[src/rtl/sram_ft.sv]
// sram_ft: single-port SRAM with a run-time fault table (stuck-at/transition) and a clear sweep after reset
module sram_ft #(
  parameter int ADDR_W = 6,
  parameter int DATA_W = 8,
  parameter int NUM_FAULTS = 4,
  localparam int DEPTH = 1 << ADDR_W,
  localparam int IDX_W = NUM_FAULTS > 1 ? $clog2(NUM_FAULTS) : 1,
  localparam int BIT_W = DATA_W > 1 ? $clog2(DATA_W) : 1
) (
  input  logic              clk,
  input  logic              rst_n,
  input  logic              cs,
  input  logic              rwbar,
  input  logic [ADDR_W-1:0] ramaddr,
  input  logic [DATA_W-1:0] ramin,
  output logic [DATA_W-1:0] ramout,
  output logic              ready,
  input  logic              flt_we,
  input  logic [IDX_W-1:0]  flt_idx,
  input  logic [1:0]        flt_type,
  input  logic [ADDR_W-1:0] flt_addr,
  input  logic [BIT_W-1:0]  flt_bit
);
  typedef enum logic {INIT, RUN} state_t;
  state_t state_q;
  logic [ADDR_W-1:0] cnt_q;
  logic [DATA_W-1:0] ramout_q;
  logic ready_q;
  logic [DATA_W-1:0] mem_q [DEPTH];
  logic [1:0] type_q [NUM_FAULTS];
  logic [ADDR_W-1:0] faddr_q [NUM_FAULTS];
  logic [BIT_W-1:0] fbit_q [NUM_FAULTS];
  logic [DATA_W-1:0] rd_d, wr_d;
  logic [1:0] ft;
  // per bit, the lowest-index live entry decides; stuck-ats act on reads, transition faults on writes
  always_comb begin
    rd_d = mem_q[ramaddr];
    wr_d = ramin;
    ft = 2'b00;
    for (int b = 0; b < DATA_W; b++) begin
      ft = 2'b00;
      for (int i = NUM_FAULTS - 1; i >= 0; i--)
        if (type_q[i] != 2'b00 && faddr_q[i] == ramaddr && int'(fbit_q[i]) == b) ft = type_q[i];
      rd_d[b] = ft == 2'b01 ? 1'b0 : ft == 2'b10 ? 1'b1 : rd_d[b];
      wr_d[b] = (ft == 2'b11 && !mem_q[ramaddr][b]) ? 1'b0 : wr_d[b];
    end
  end
  always_ff @(posedge clk) begin
    if (!rst_n) begin
      state_q <= INIT;
      cnt_q <= '0;
      ready_q <= 1'b0;
      ramout_q <= '0;
      for (int i = 0; i < NUM_FAULTS; i++) type_q[i] <= 2'b00;
    end else begin
      if (flt_we && int'(flt_idx) < NUM_FAULTS) begin
        type_q[flt_idx] <= flt_type;
        faddr_q[flt_idx] <= flt_addr;
        fbit_q[flt_idx] <= flt_bit;
      end
      if (state_q == INIT) begin
        mem_q[cnt_q] <= '0;
        cnt_q <= cnt_q + 1'b1;
        ramout_q <= '0;
        if (&cnt_q) begin
          state_q <= RUN;
          ready_q <= 1'b1;
        end
      end else begin
        ramout_q <= (cs && rwbar) ? rd_d : '0;
        if (cs && !rwbar) mem_q[ramaddr] <= wr_d;
      end
    end
  end
  assign ramout = ramout_q;
  assign ready = ready_q;
endmodule

[config.mk]
export PLATFORM = ihp-sg13g2
export DESIGN_NAME = sram_ft
export DESIGN_NICKNAME = d
export VERILOG_FILES = /design/src/rtl/sram_ft.sv
export SDC_FILE = /design/constraint.sdc
export NUM_CORES = 1
export LEC_CHECK = 0
export BUFFER_PORTS_ARGS = -buffer_cell sg13g2_buf_4
export CORE_MARGIN = 24
export CORE_UTILIZATION = 65
export CTS_CLUSTER_SIZE = 8
export DETAILED_ROUTE_END_ITERATION = 10
export PLACE_DENSITY = 0.86
export SLEW_MARGIN = 5
export SYNTH_ARGS = -nofsm -noshare
export SYNTH_HDL_FRONTEND = slang
export SYNTH_SLANG_ARGS = --single-unit
[constraint.sdc]
create_clock -name clk -period 4.2 [get_ports clk]
set_input_delay 0.84 -clock clk [delete_from_list [all_inputs] [get_ports clk]]
set_output_delay 0.84 -clock clk [all_outputs]
set_load 0.01 [all_outputs]
# Word-level counts from Yosys, hierarchy flattened

Memories as Yosys holds them, arrays and structs flattened.
Cells that the tools add are included.

Bits in writable memories: 556
Output and inout bits: 9
Register bits after elaboration: 16
Memories: 4
Bits of input ports: 32
Logic and storage cells: 217

Reduce and logical (&&, ||, !) cells: 75
Equality and inequality tests: 56
Bitwise logic cells: 3
Muxes and demuxes: 67
Add/subtract/negate cells: 1

Memories:

| memory  | words | bits a word | rd ports | clocked after memory_dff | wr ports | line | source |
|---|---|---|---|---|---|---|---|
| mem_q   | 64    | 8           | 1        | 0                        | 1        | 29   | `logic [DATA_W-1:0] mem_q [DEPTH];` |
| faddr_q | 4     | 6           | 4        | 0                        | 1        | 31   | `logic [ADDR_W-1:0] faddr_q [NUM_FAULTS];` |
| fbit_q  | 4     | 3           | 4        | 0                        | 1        | 32   | `logic [BIT_W-1:0] fbit_q [NUM_FAULTS];` |
| type_q  | 4     | 2           | 4        | 0                        | 4        | 30   | `logic [1:0] type_q [NUM_FAULTS];` |

Operators by type and width:

| operator                                             | number |
|---|---|
| two-way mux 2 bit                                    | 34 |
| equality test 3 bit (second input constant)          | 16 |
| logical AND 1 bit                                    | 46 |
| equality test 2 bit (second input constant)          | 16 |
| OR reduction 4 bit                                   | 8 |
| two-way mux 1 bit                                    | 31 |
| equality test 3 x 2 -> 1 bit (second input constant) | 8 |
| equality test 6 bit                                  | 4 |
| equality test 2 x 1 -> 1 bit (second input constant) | 8 |
| equality test 3 x 1 -> 1 bit (second input constant) | 4 |
| logical NOT 3 bit                                    | 4 |
| logical NOT 1 bit                                    | 9 |
| two-way mux 8 bit                                    | 1 |
| nonzero test 2 bit                                   | 4 |
| OR reduction 8 bit                                   | 1 |
| AND reduction 7 bit                                  | 1 |
| adder 6 x 1 -> 6 bit (second input constant)         | 1 |
| two-way mux 6 bit                                    | 1 |
| AND reduction 6 bit                                  | 1 |
| inverter 1 bit                                       | 3 |
| OR reduction 2 bit                                   | 1 |

# Logic depth before layout (Yosys ltp)

Gate-level depths: netlist of run 1.

Depth after elaboration: 11
Mapped depth: 14
Depth with buffers taken out: 8

# Least setup slack after synthesis of run 1

Ideal clock, no wire load.

Kind: in2reg
From: input port ramaddr[2]
To: memory mem_q[0][3]
Required time: 4078 ps
Setup time: 122 ps
Stages on the path: 13
Buffers on the path: 7
Slack: 1708 ps
Arrival: 2370 ps
Cells stage by stage: buf_8 > buf_8 > buf_4 > buf_2 > mux4_1 > a22oi_1 > a21oi_1 > or3_1 > buf_1 > nor3_1 > buf_4 > buf_8 > o21ai_1

Cells in the longest elaborated chain, start to end: 11
Elaborated cells between the ends (all ways): 23
Those cells by class: eq/ne (5); mux (7); reduce/logical (10); memory (1)

RTL lines:

| item                               | line | source |
|---|---|---|
| start, declared                    | 14   | `input logic [ADDR_W-1:0] ramaddr,` |
| equality test 6 bit                | 43   | `if (type_q[i] != 2'b00 && faddr_q[i] == ramaddr && int'(fbit_q[i]) == b) ft = type_q[i];` |
| logical AND 1 bit (2 in series)    | 43   |  |
| two-way mux 2 bit (4 in series)    | 43   |  |
| equality test 2 bit                | 45   | `wr_d[b] = (ft == 2'b11 && !mem_q[ramaddr][b]) ? 1'b0 : wr_d[b];` |
| logical AND 1 bit                  | 45   |  |
| two-way mux 1 bit                  | 45   |  |
| two-way mux 8 bit (no source line) | n/a  |  |
| end, declared                      | 29   |  |

Several ways; a longest one is shown, not always the timed one.

# Worst setup path in the final report of run 1

From: input port ramaddr[3]
To: memory mem_q[40][5]

The elaborated chain is that of the path after synthesis.

==> impl_metrics.env, run 1 <==
export IMPL_setup_tns_ns=0
export IMPL_setup_viol=0
export IMPL_num_antenna_cells=0
export IMPL_startpoint_type="primary input"
export IMPL_dpl_instance_area_sq_um=55700
export IMPL_worst_pin_slew_ns=0.732
export IMPL_grt_overflow=0
export IMPL_placed_cells=3290
export IMPL_violations="max-fanout violations"
export IMPL_p_leak_nw=1680
export IMPL_cts_buffers=89
export IMPL_antenna_found_initial=0
export IMPL_viasPerCell=6.87
export IMPL_drt_iter0_drc=2105
export IMPL_ys_seq_elements=572
export IMPL_critPathMaxFanout=8
export IMPL_gr_usage_metal2_pct=33.3
export IMPL_synth_top_area_cell="dfrbpq_1"
export IMPL_first_global_vias=22700
export IMPL_path_class="in -> reg"
export IMPL_die_area_sq_um=111000
export IMPL_crit_chain="buf_4, buf_1, buf_1, buf_1, inv_1, nor2_1, a22oi_1, nand2_1, mux4_1, nor2b_1, a21oi_1, buf_2, buf_1, mux2_1"
export IMPL_hold_path_class="reg -> reg"
export IMPL_clk_path_buf_depth=3
export IMPL_dr_pass1_iters=5
export IMPL_grt_pass1_wl_um=173000
export IMPL_fp_row_count=74
export IMPL_multi_input_area_sq_um=20700
export IMPL_stdcell_count=3388
export IMPL_vdd_ir_drop_max_mv=9.06
export IMPL_ys_seq_area_share_pct=52.8
export IMPL_ys_flop_type="dfrbpq_1"
export IMPL_ctsHtreeMaxLevel=4
export IMPL_finalInstanceArea_sq_um=60100
export IMPL_gp_congestion=0.575
export IMPL_cts_root_buf="buf_16"
export IMPL_cts_tree="built"
export IMPL_critPathMostFrequentCell="buf_1"
export IMPL_wl_per_cell_um=33.9
export IMPL_cp_slowest_cell="a21oi_1"
export IMPL_dpl_hpwl_um=82800
export IMPL_finalCriticalPeriod_ns=4.04
export IMPL_cts_resized=0
export IMPL_drc=0
export IMPL_drv_fanout=1
export IMPL_drt_total_wl_um=115000
export IMPL_groute_layer_metal4_usage_pct=1.83
export IMPL_synth_avg_cell_area_sq_um=19.4
export IMPL_port_buffers=40
export IMPL_synth_warnings=1
export IMPL_busiest_layer="Metal2"
export IMPL_cts_hold_fix_buffers=0
export IMPL_start_util_pct=66.4
export IMPL_max_slew_margin_pct=70.8
export IMPL_yosys_cell_count_top_type="dfrbpq_1"
export IMPL_period_share_pct=96.2
export IMPL_area_growth_pct=13.2
export IMPL_worstPathRequired_ns=4.40
export IMPL_hold_violations=0
export IMPL_fmax_ghz=0.247
export IMPL_drive_gt1_share_pct=5.08
export IMPL_postSynthCellCount=2730
export IMPL_io_pins=41
export IMPL_tap_cells=0
export IMPL_powerDensity_nw_per_um2=219
export IMPL_synth_top_area_share_pct=52.8
export IMPL_syn_cell_area_sq_um=53100
export IMPL_cap_violations=0
export IMPL_ant_nets=0
export IMPL_n_fill_cell=2960
export IMPL_use_metal3_pct=19.4
export IMPL_layout_area_seq_sq_um=28000
export IMPL_rsz0062_at_grt="false"
export IMPL_drv_slew=0
export IMPL_clkLatencyLatePin_ns=0.33
export IMPL_ys_top_cells_by_area="dfrbpq_1, mux4_1, o21ai_1"
export IMPL_die_h_um=334
export IMPL_outcome="finished, violations left"
export IMPL_cts_setup_buffers=0
export IMPL_end_kind="register"
export IMPL_final_nets=3413
export IMPL_numClockSinks=572
export IMPL_detailroute_via_count=23300
export IMPL_crit_path_max_incr_delay_ns=0.57
export IMPL_track_usage_pct=13.2
export IMPL_clkTransAtPathRegs_ns=0.02
export IMPL_fin_worst_skew_ns=0.0128
export IMPL_synthTopCellsByCount="dfrbpq_1, nand2_1, o21ai_1, buf_1, or2_1"
export IMPL_synthDistinctLibCells=36
export IMPL_die_w_um=334
export IMPL_fp_coreArea_sq_um=79900
export IMPL_grt_max_degree=17
export IMPL_worstPathArrival_ns=4.24
## report_power, final
group / total [mW] / internal, mW / switching (mW)
combinational: 0.569 / 0.249 / 0.320
sequential: 7.53 / 7.48 / 0.0533
clock: 5.05 / 3.35 / 1.69
total: 13.1 / 11.1 / 2.06
## per-layer routing
layer,share of wire [%],vias to the layer above,wire length [um]
Metal1,-,10700,-
Metal2,48,10900,55300
Metal3,41,1542,47000
Metal4,11,56,12200
Metal5,0.34,-,390
## worst max-delay path, delay by kind of cell
kind                   cells  cell delay [ns]
buffers and inverters      7             1.36
muxes                      2             0.44
AOI/OAI and AO/OA          2             0.85
and+or+nand+nor            3             0.76
## logic make-up after synthesis
group                  after synthesis  share of synthesized area, %
AO/OA/AOI/OAI                      581                          10.2
XOR/XNOR                            29                         0.793
buffers and inverters              355                          8.23
flip-flops                         572                          52.8
multiplexers                       254                          13.3
other                                1                        0.0137
AND/OR/NAND/NOR                    938                          14.6
## per-stage QoR
stage / total power, mW / util [%] / hold slack, ns / setup slack [ns]
finish: 13.1 / 75.2 / 0.280 / 0.159
global route: 13.4 / 75.2 / 0.297 / 0.107
CTS: 13.1 / 75.2 / 0.282 / 0.395
detailed placement: 8.12 / 69.7 / 0.276 / 0.0757
global placement: 8.11 / 69.7 / 0.270 / 0.152
floorplan: 8.03 / - / 0.262 / 1.71
## cell usage in the layout (no fill, tap or decap), types with 5 or more instances in the layout
cell and n:
dfrbpq_1 572, buf_4 43, xnor2_1 18, buf_16 97, or2_1 144, buf_1 255
a21oi_1 23, and4_1 15, nand4_1 24, mux2_1 131, tiehi 572, nand3b_1 11
nor2_1 64, or3_1 5, or4_1 7, nor4_1 29, nor3_1 28, mux4_1 123
nor2b_1 17, a221oi_1 18, a21o_1 7, buf_2 21, nand2_1 535, inv_1 21
xor2_1 11, nand3_1 22, o21ai_1 509, and2_1 10, nand2b_1 20, a22oi_1 24
## final cells by class
| cell class | instances | share of cell area (%) |
|---|---|---|
| Sequential cell | 572 | 46.6 |
| Tie cell | 572 | 6.91 |
| Inverter | 23 | 0.214 |
| Timing Repair Buffer | 321 | 4.51 |
| Clock buffer | 97 | 7.32 |
| Clock inverter | 1 | 0.0181 |
| Multi-Input combinational cell | 1802 | 34.4 |
## flip-flops by register name, indices dropped and copies added (netlist names)
register and count:
mem_q 512, faddr_q 24, fbit_q 12, ramout 8, type_q 8, cnt_q 6, ready 1, state_q 1
## path summary, 6_finish.rpt
path | to | cells past startpoint | slack (ns) | start
max | mem_q[40][5] | 14 | 0.16 | ramaddr[3]
max reg2reg | mem_q[40][5] | 11 | 1.37 | type_q[2][0]
min reg2reg | mem_q[41][4] | 2 | 0.28 | mem_q[41][4]
min | mem_q[41][4] | 2 | 0.28 | mem_q[41][4]
Note: power is estimated with default switching activity, not from simulation.
==> run 2, diff against run 1 <==
CORE_ASPECT_RATIO = 0.75   (was unset)
==> impl_metrics.env, run 2 (same netlist as run 1, synthesis figures left out) <==
export IMPL_ctsHtreeMaxLevel=4
export IMPL_wl_per_cell_um=33.7
export IMPL_track_usage_pct=13.0
export IMPL_placed_cells=3294
export IMPL_busiest_layer="Metal2"
export IMPL_powerDensity_nw_per_um2=218
export IMPL_clkLatencyLatePin_ns=0.34
export IMPL_grt_max_degree=17
export IMPL_die_h_um=295
export IMPL_fmax_ghz=0.274
export IMPL_worstPathRequired_ns=4.37
export IMPL_crit_chain="buf_4, buf_1, buf_1, buf_1, buf_1, mux4_1, o21ai_1, nor3_1, a22oi_1, nand3_1, nand3_1, buf_1, buf_2, o21ai_1"
export IMPL_fp_row_count=64
export IMPL_final_cell_mix="dfrbpq_1, tiehi, nand2_1, o21ai_1, buf_1"
export IMPL_final_nets=3417
export IMPL_worst_r2r_path_depth=11
export IMPL_cts_setup_buffers=0
export IMPL_crit_path_max_incr_delay_ns=0.54
export IMPL_period_share_pct=86.9
export IMPL_largest_reg_flops=512
export IMPL_cts_tree="built"
export IMPL_dr_pass1_iters=5
export IMPL_critPathMaxFanout=8
export IMPL_groute_layer_metal4_usage_pct=0.728
export IMPL_viasPerCell=6.63
export IMPL_drive_gt1_share_pct=5.40
export IMPL_metal2Wirelength_um=55500
export IMPL_drt_total_wl_um=114000
export IMPL_wl_metal4_um=7380
export IMPL_tap_cells=0
export IMPL_violations="max-fanout violations"
export IMPL_clk_path_buf_depth=3
export IMPL_area_growth_pct=13.5
export IMPL_largest_register="mem_q"
export IMPL_regToRegSetupSlack_ns=1.28
export IMPL_worstSetupEndpoint="mem_q[58][2]"
export IMPL_numClockSinks=572
export IMPL_die_area_sq_um=112000
export IMPL_end_kind="register"
export IMPL_path_class="in -> reg"
export IMPL_drv_slew=0
export IMPL_drc=0
export IMPL_first_global_vias=22300
export IMPL_finalCriticalPeriod_ns=3.65
export IMPL_cp_slowest_cell="nand3_1"
export IMPL_start_util_pct=66.5
export IMPL_cts_root_buf="buf_16"
export IMPL_use_metal3_pct=21.1
export IMPL_drt_iter0_drc=1840
export IMPL_io_pins=41
export IMPL_port_buffers=40
export IMPL_fin_worst_skew_ns=0.0145
export IMPL_die_w_um=378
export IMPL_clkTransAtPathRegs_ns=0.02
export IMPL_worstPathArrival_ns=3.82
export IMPL_max_slew_margin_pct=69.6
export IMPL_num_antenna_cells=0
export IMPL_rsz0062_at_grt="false"
export IMPL_p_leak_nw=1670
export IMPL_hold_path_class="reg -> reg"
export IMPL_cts_hold_fix_buffers=0
export IMPL_cts_resized=0
export IMPL_startpoint="ramaddr[0]"
export IMPL_vdd_ir_drop_max_mv=4.60
export IMPL_cts_buffers=89
export IMPL_setup_viol=0
export IMPL_antenna_found_initial=0
export IMPL_cap_violations=0
export IMPL_r2r_start="faddr_q[2][0]"
export IMPL_detailroute_via_count=22500
export IMPL_outcome="finished, violations left"
export IMPL_grt_pass1_wl_um=170000
export IMPL_fp_coreArea_sq_um=79800
export IMPL_stdcell_count=3392
export IMPL_dpl_hpwl_um=85000
export IMPL_critPathMostFrequentCell="buf_1"
export IMPL_grt_overflow=0
export IMPL_gp_congestion=0.539
export IMPL_ant_nets=0
export IMPL_fin_hold_ws_ns=0.279
export IMPL_worst_pin_slew_ns=0.763
export IMPL_startpoint_type="primary input"
export IMPL_wl_metal3_um=51100
export IMPL_reg_top3="mem_q x512, faddr_q x24, fbit_q x12"
export IMPL_worstHoldStart="mem_q[26][0]"
export IMPL_setup_tns_ns=0
export IMPL_hold_violations=0
export IMPL_gr_usage_metal2_pct=31.1
export IMPL_reg2reg_to="mem_q[13][0]"
export IMPL_drv_fanout=1
## run 2: changes by cell type in the layout (fill, tap and decap cells not counted)
cell	previous run	this run
buf_4	43	46
buf_8	2	6
buf_2	21	25
buf_1	255	248
## run 2: per-stage QoR
stage          worst slack, ns  utilization [%]  instance area [sq um]  total power [mW]
3_5_place_dp             0.410             70.0                  55800              8.13
5_1_grt                  0.469             75.5                  60200              13.4
6_report                 0.550             75.5                  60200              13.2
2_1_floorplan             1.71                -                  57200              8.03
3_3_place_gp             0.488             69.9                  55800              8.11
4_1_cts                  0.710             75.5                  60200              13.1
## run 2: where the power goes
| part | internal [mW] | total [mW] | switching (mW) |
|---|---|---|---|
| clock | 3.35 | 5.04 | 1.69 |
| sequential | 7.48 | 7.53 | 0.0533 |
| combinational | 0.249 | 0.577 | 0.328 |
## run 2: metal layers
layer   up-vias  part of all wire (%)
Metal5        -                  0.27
Metal4       50                   6.5
Metal3     1114                    45
Metal2    10600                    49
Metal1    10700                     -
## run 2: area by class of cell
| cell class | instances | area [sq um] |
|---|---|---|
| clock buffer | 97 | 4400 |
| clock inverter | 1 | 10.9 |
| tie | 572 | 4150 |
| inverter | 23 | 129 |
| sequential | 572 | 28000 |
| timing repair buffer | 325 | 2840 |
| multi-input combinational | 1802 | 20700 |
| fill | 2965 | 19600 |
## run 2: critical path: cells and delay by family
| family | cells | cell delay, ns |
|---|---|---|
| buffers and inverters | 7 | 1.59 |
| AND/OR/NAND/NOR | 3 | 0.78 |
| AO/OA/AOI/OAI | 3 | 0.39 |
| multiplexers | 1 | 0.19 |
## run 2: how the worst min path moves through the flow
stage / end / slack [ns] / cells past startpoint
6_report: mem_q[26][0] / 0.28 / 2
5_1_grt: mem_q[38][2] / 0.29 / 2
4_1_cts: mem_q[26][0] / 0.28 / 2
3_5_place_dp: mem_q[40][1] / 0.28 / 2
3_3_place_gp: mem_q[7][2] / 0.27 / 2
2_1_floorplan: mem_q[12][7] / 0.26 / 2
==> run 3, diff against run 2 <==
ABC_AREA = 1   (was unset)
BUFFER_PORTS_ARGS = unset   (was -buffer_cell sg13g2_buf_4)
DONT_BUFFER_PORTS = 1   (was unset)
PLACE_DENSITY = 0.84   (was 0.86)
SLEW_MARGIN = 20   (was 5)
==> impl_metrics.env, run 3 <==
export IMPL_outcome="finished, violations left"
export IMPL_violations="max-fanout violations"
export IMPL_fmax_ghz=0.310
export IMPL_cts_resized=0
export IMPL_critPathMaxFanout=327
export IMPL_track_usage_pct=13.7
export IMPL_hold_violations=0
export IMPL_synth_top_area_share_pct=44.3
export IMPL_ant_nets=0
export IMPL_ctsHtreeMaxLevel=4
export IMPL_worstPathArrival_ns=3.43
export IMPL_dp_slack_ns=0.595
export IMPL_period_share_pct=76.7
export IMPL_cts_root_buf="buf_16"
export IMPL_largest_register="mem_q"
export IMPL_area_growth_pct=7.31
export IMPL_drt_total_wl_um=140000
export IMPL_start_util_pct=66.4
export IMPL_die_h_um=318
export IMPL_cts_setup_buffers=0
export IMPL_metal2Wirelength_um=62600
export IMPL_io_pins=41
export IMPL_grt_max_degree=328
export IMPL_setup_tns_ns=0
export IMPL_fp_coreArea_sq_um=95300
export IMPL_die_area_sq_um=130000
export IMPL_holdPathStages=2
export IMPL_drc=0
export IMPL_powerDensity_nw_per_um2=193
export IMPL_yosys_cell_count_top_type="nand2_1"
export IMPL_wl_per_cell_um=28.3
export IMPL_worstPathRequired_ns=4.41
export IMPL_clkLatencyLatePin_ns=0.33
export IMPL_end_kind="register"
export IMPL_cts_buffers=89
export IMPL_highest_layer="Metal5"
export IMPL_path_class="in -> reg"
export IMPL_clk_path_buf_depth=3
export IMPL_final_nets=4958
export IMPL_dr_pass1_iters=5
export IMPL_vdd_ir_drop_max_mv=4.32
export IMPL_antenna_found_initial=0
export IMPL_worst_pin_slew_ns=0.654
export IMPL_max_slew_margin_pct=73.9
export IMPL_postSynthCellCount=4273
export IMPL_drv_slew=0
export IMPL_wl_metal4_um=9650
export IMPL_startpoint_type="primary input"
export IMPL_cts_hold_fix_buffers=0
export IMPL_ys_top_cells_by_area="dfrbpq_1, nand2_1, nand3_1"
export IMPL_gp_congestion=0.508
export IMPL_rsz0062_at_grt="false"
export IMPL_wl_metal3_um=66500
export IMPL_drive_gt1_share_pct=14.1
export IMPL_largest_reg_flops=512
export IMPL_tap_cells=0
export IMPL_stdcell_count=4933
export IMPL_final_cell_mix="nand2_1, nand3_1, dfrbpq_1, tiehi, nand2_2"
export IMPL_crit_chain="inv_8, buf_2, buf_1, buf_1, nand2b_1, nand2_1, nand2_1, nand2_1, nand3_1, nand3_1, nand3_1, nand2_1, nand3_1, buf_2, buf_1, buf_1, nand3_1, nand2_2"
export IMPL_ys_flop_type="dfrbpq_1"
export IMPL_setup_viol=0
export IMPL_fin_ws_ns=0.979
export IMPL_ys_seq_elements=572
export IMPL_reg_top3="mem_q x512, faddr_q x24, fbit_q x12"
export IMPL_viasPerCell=5.98
export IMPL_grt_overflow=0
export IMPL_ys_seq_area_share_pct=44.3
export IMPL_drt_iter0_drc=1927
export IMPL_synthDistinctLibCells=30
export IMPL_finalCriticalPeriod_ns=3.22
export IMPL_fin_worst_skew_ns=0.0100
export IMPL_finalInstanceArea_sq_um=67900
export IMPL_first_global_vias=29100
export IMPL_synth_warnings=1
export IMPL_critPathMostFrequentCell="nand3_1"
export IMPL_fp_row_count=70
export IMPL_dpl_instance_area_sq_um=63500
export IMPL_p_leak_nw=2100
export IMPL_final_core_util_pct=71.3
export IMPL_port_buffers=0
export IMPL_cap_violations=0
export IMPL_syn_cell_area_sq_um=63300
export IMPL_num_antenna_cells=0
export IMPL_worst_r2r_path_depth=13
export IMPL_detailroute_via_count=29500
export IMPL_crit_path_max_incr_delay_ns=0.30
export IMPL_dpl_hpwl_um=99800
export IMPL_clkTransAtPathRegs_ns=0.02
export IMPL_synth_top_area_cell="dfrbpq_1"
export IMPL_drv_fanout=1
export IMPL_final_common_cell="nand2_1"
export IMPL_numClockSinks=572
export IMPL_hold_path_class="reg -> reg"
export IMPL_grt_pass1_wl_um=211000
export IMPL_synth_avg_cell_area_sq_um=14.8
export IMPL_die_w_um=408
export IMPL_placed_cells=4835
export IMPL_cp_slowest_cell="nand3_1"
export IMPL_synthTopCellsByCount="nand2_1, nand3_1, dfrbpq_1, nand2_2, nand2b_1"
export IMPL_cts_tree="built"
[run 3: changes by cell type after synthesis, sizes merged, moves of 32 or more]
cell    before   now
a21oi       23    83
nand2b      20   177
inv         23   254
nor2        65   228
mux2       131     0
nor4        32     0
mux4       123     0
o21ai      509    85
nand2      535  1542
or2        144     0
nand3       22   880
[run 3: cells by family after synthesis]
| kind of cell | after synthesis | share of synthesized area (%) |
|---|---|---|
| simple gates | 2923 | 39.8 |
| buf+inv | 592 | 13.1 |
| other cells | 1 | 0.0115 |
| compound gates | 168 | 2.46 |
| flops | 572 | 44.3 |
| xor+xnor | 17 | 0.390 |
[run 3: worst max-delay path, delay by kind of cell]
family                 cells  cell delay (ns)
buffers and inverters      7             1.21
AND/OR/NAND/NOR           11             1.24
[run 3: per-layer routing]
metal / up-vias / global-route usage (%)
Metal1: 14800 / -
Metal2: 13300 / 30.3
Metal3: 1362 / 24.1
Metal4: 75 / 0.754
Metal5: - / 0.155
[run 3: worst paths after layout]
path	startpoint	endpoint	slack, ns
worst min-delay path	mem_q[1][4]	mem_q[1][4]	0.29
worst min register to register	mem_q[1][4]	mem_q[1][4]	0.29
worst max register to register	faddr_q[2][4]	mem_q[23][4]	1.80
worst max-delay path	ramaddr[2]	mem_q[23][4]	0.98
[run 3: cell type report]
class                      instances  area, sq um
tie                              572         4150
timing repair buffer             329         2490
clock inverter                     1         10.9
sequential                       572        28000
fill                            4441        27400
clock buffer                      97         4400
multi-input combinational       3108        27000
inverter                         254         1850
[run 3: through the flow]
stage / hold WS [ns] / total power, mW
after global routing: 0.300 / 13.3
after floorplan: 0.268 / 8.00
after CTS: 0.291 / 13.0
after detailed placement: 0.282 / 8.03
final: 0.289 / 13.1
after global placement: 0.279 / 8.01
[run 3: report_power, final]
part	switching [mW]	total (mW)	internal, mW
Combinational	0.332	0.482	0.149
Sequential	0.0402	7.51	7.47
Clock	1.73	5.08	3.35
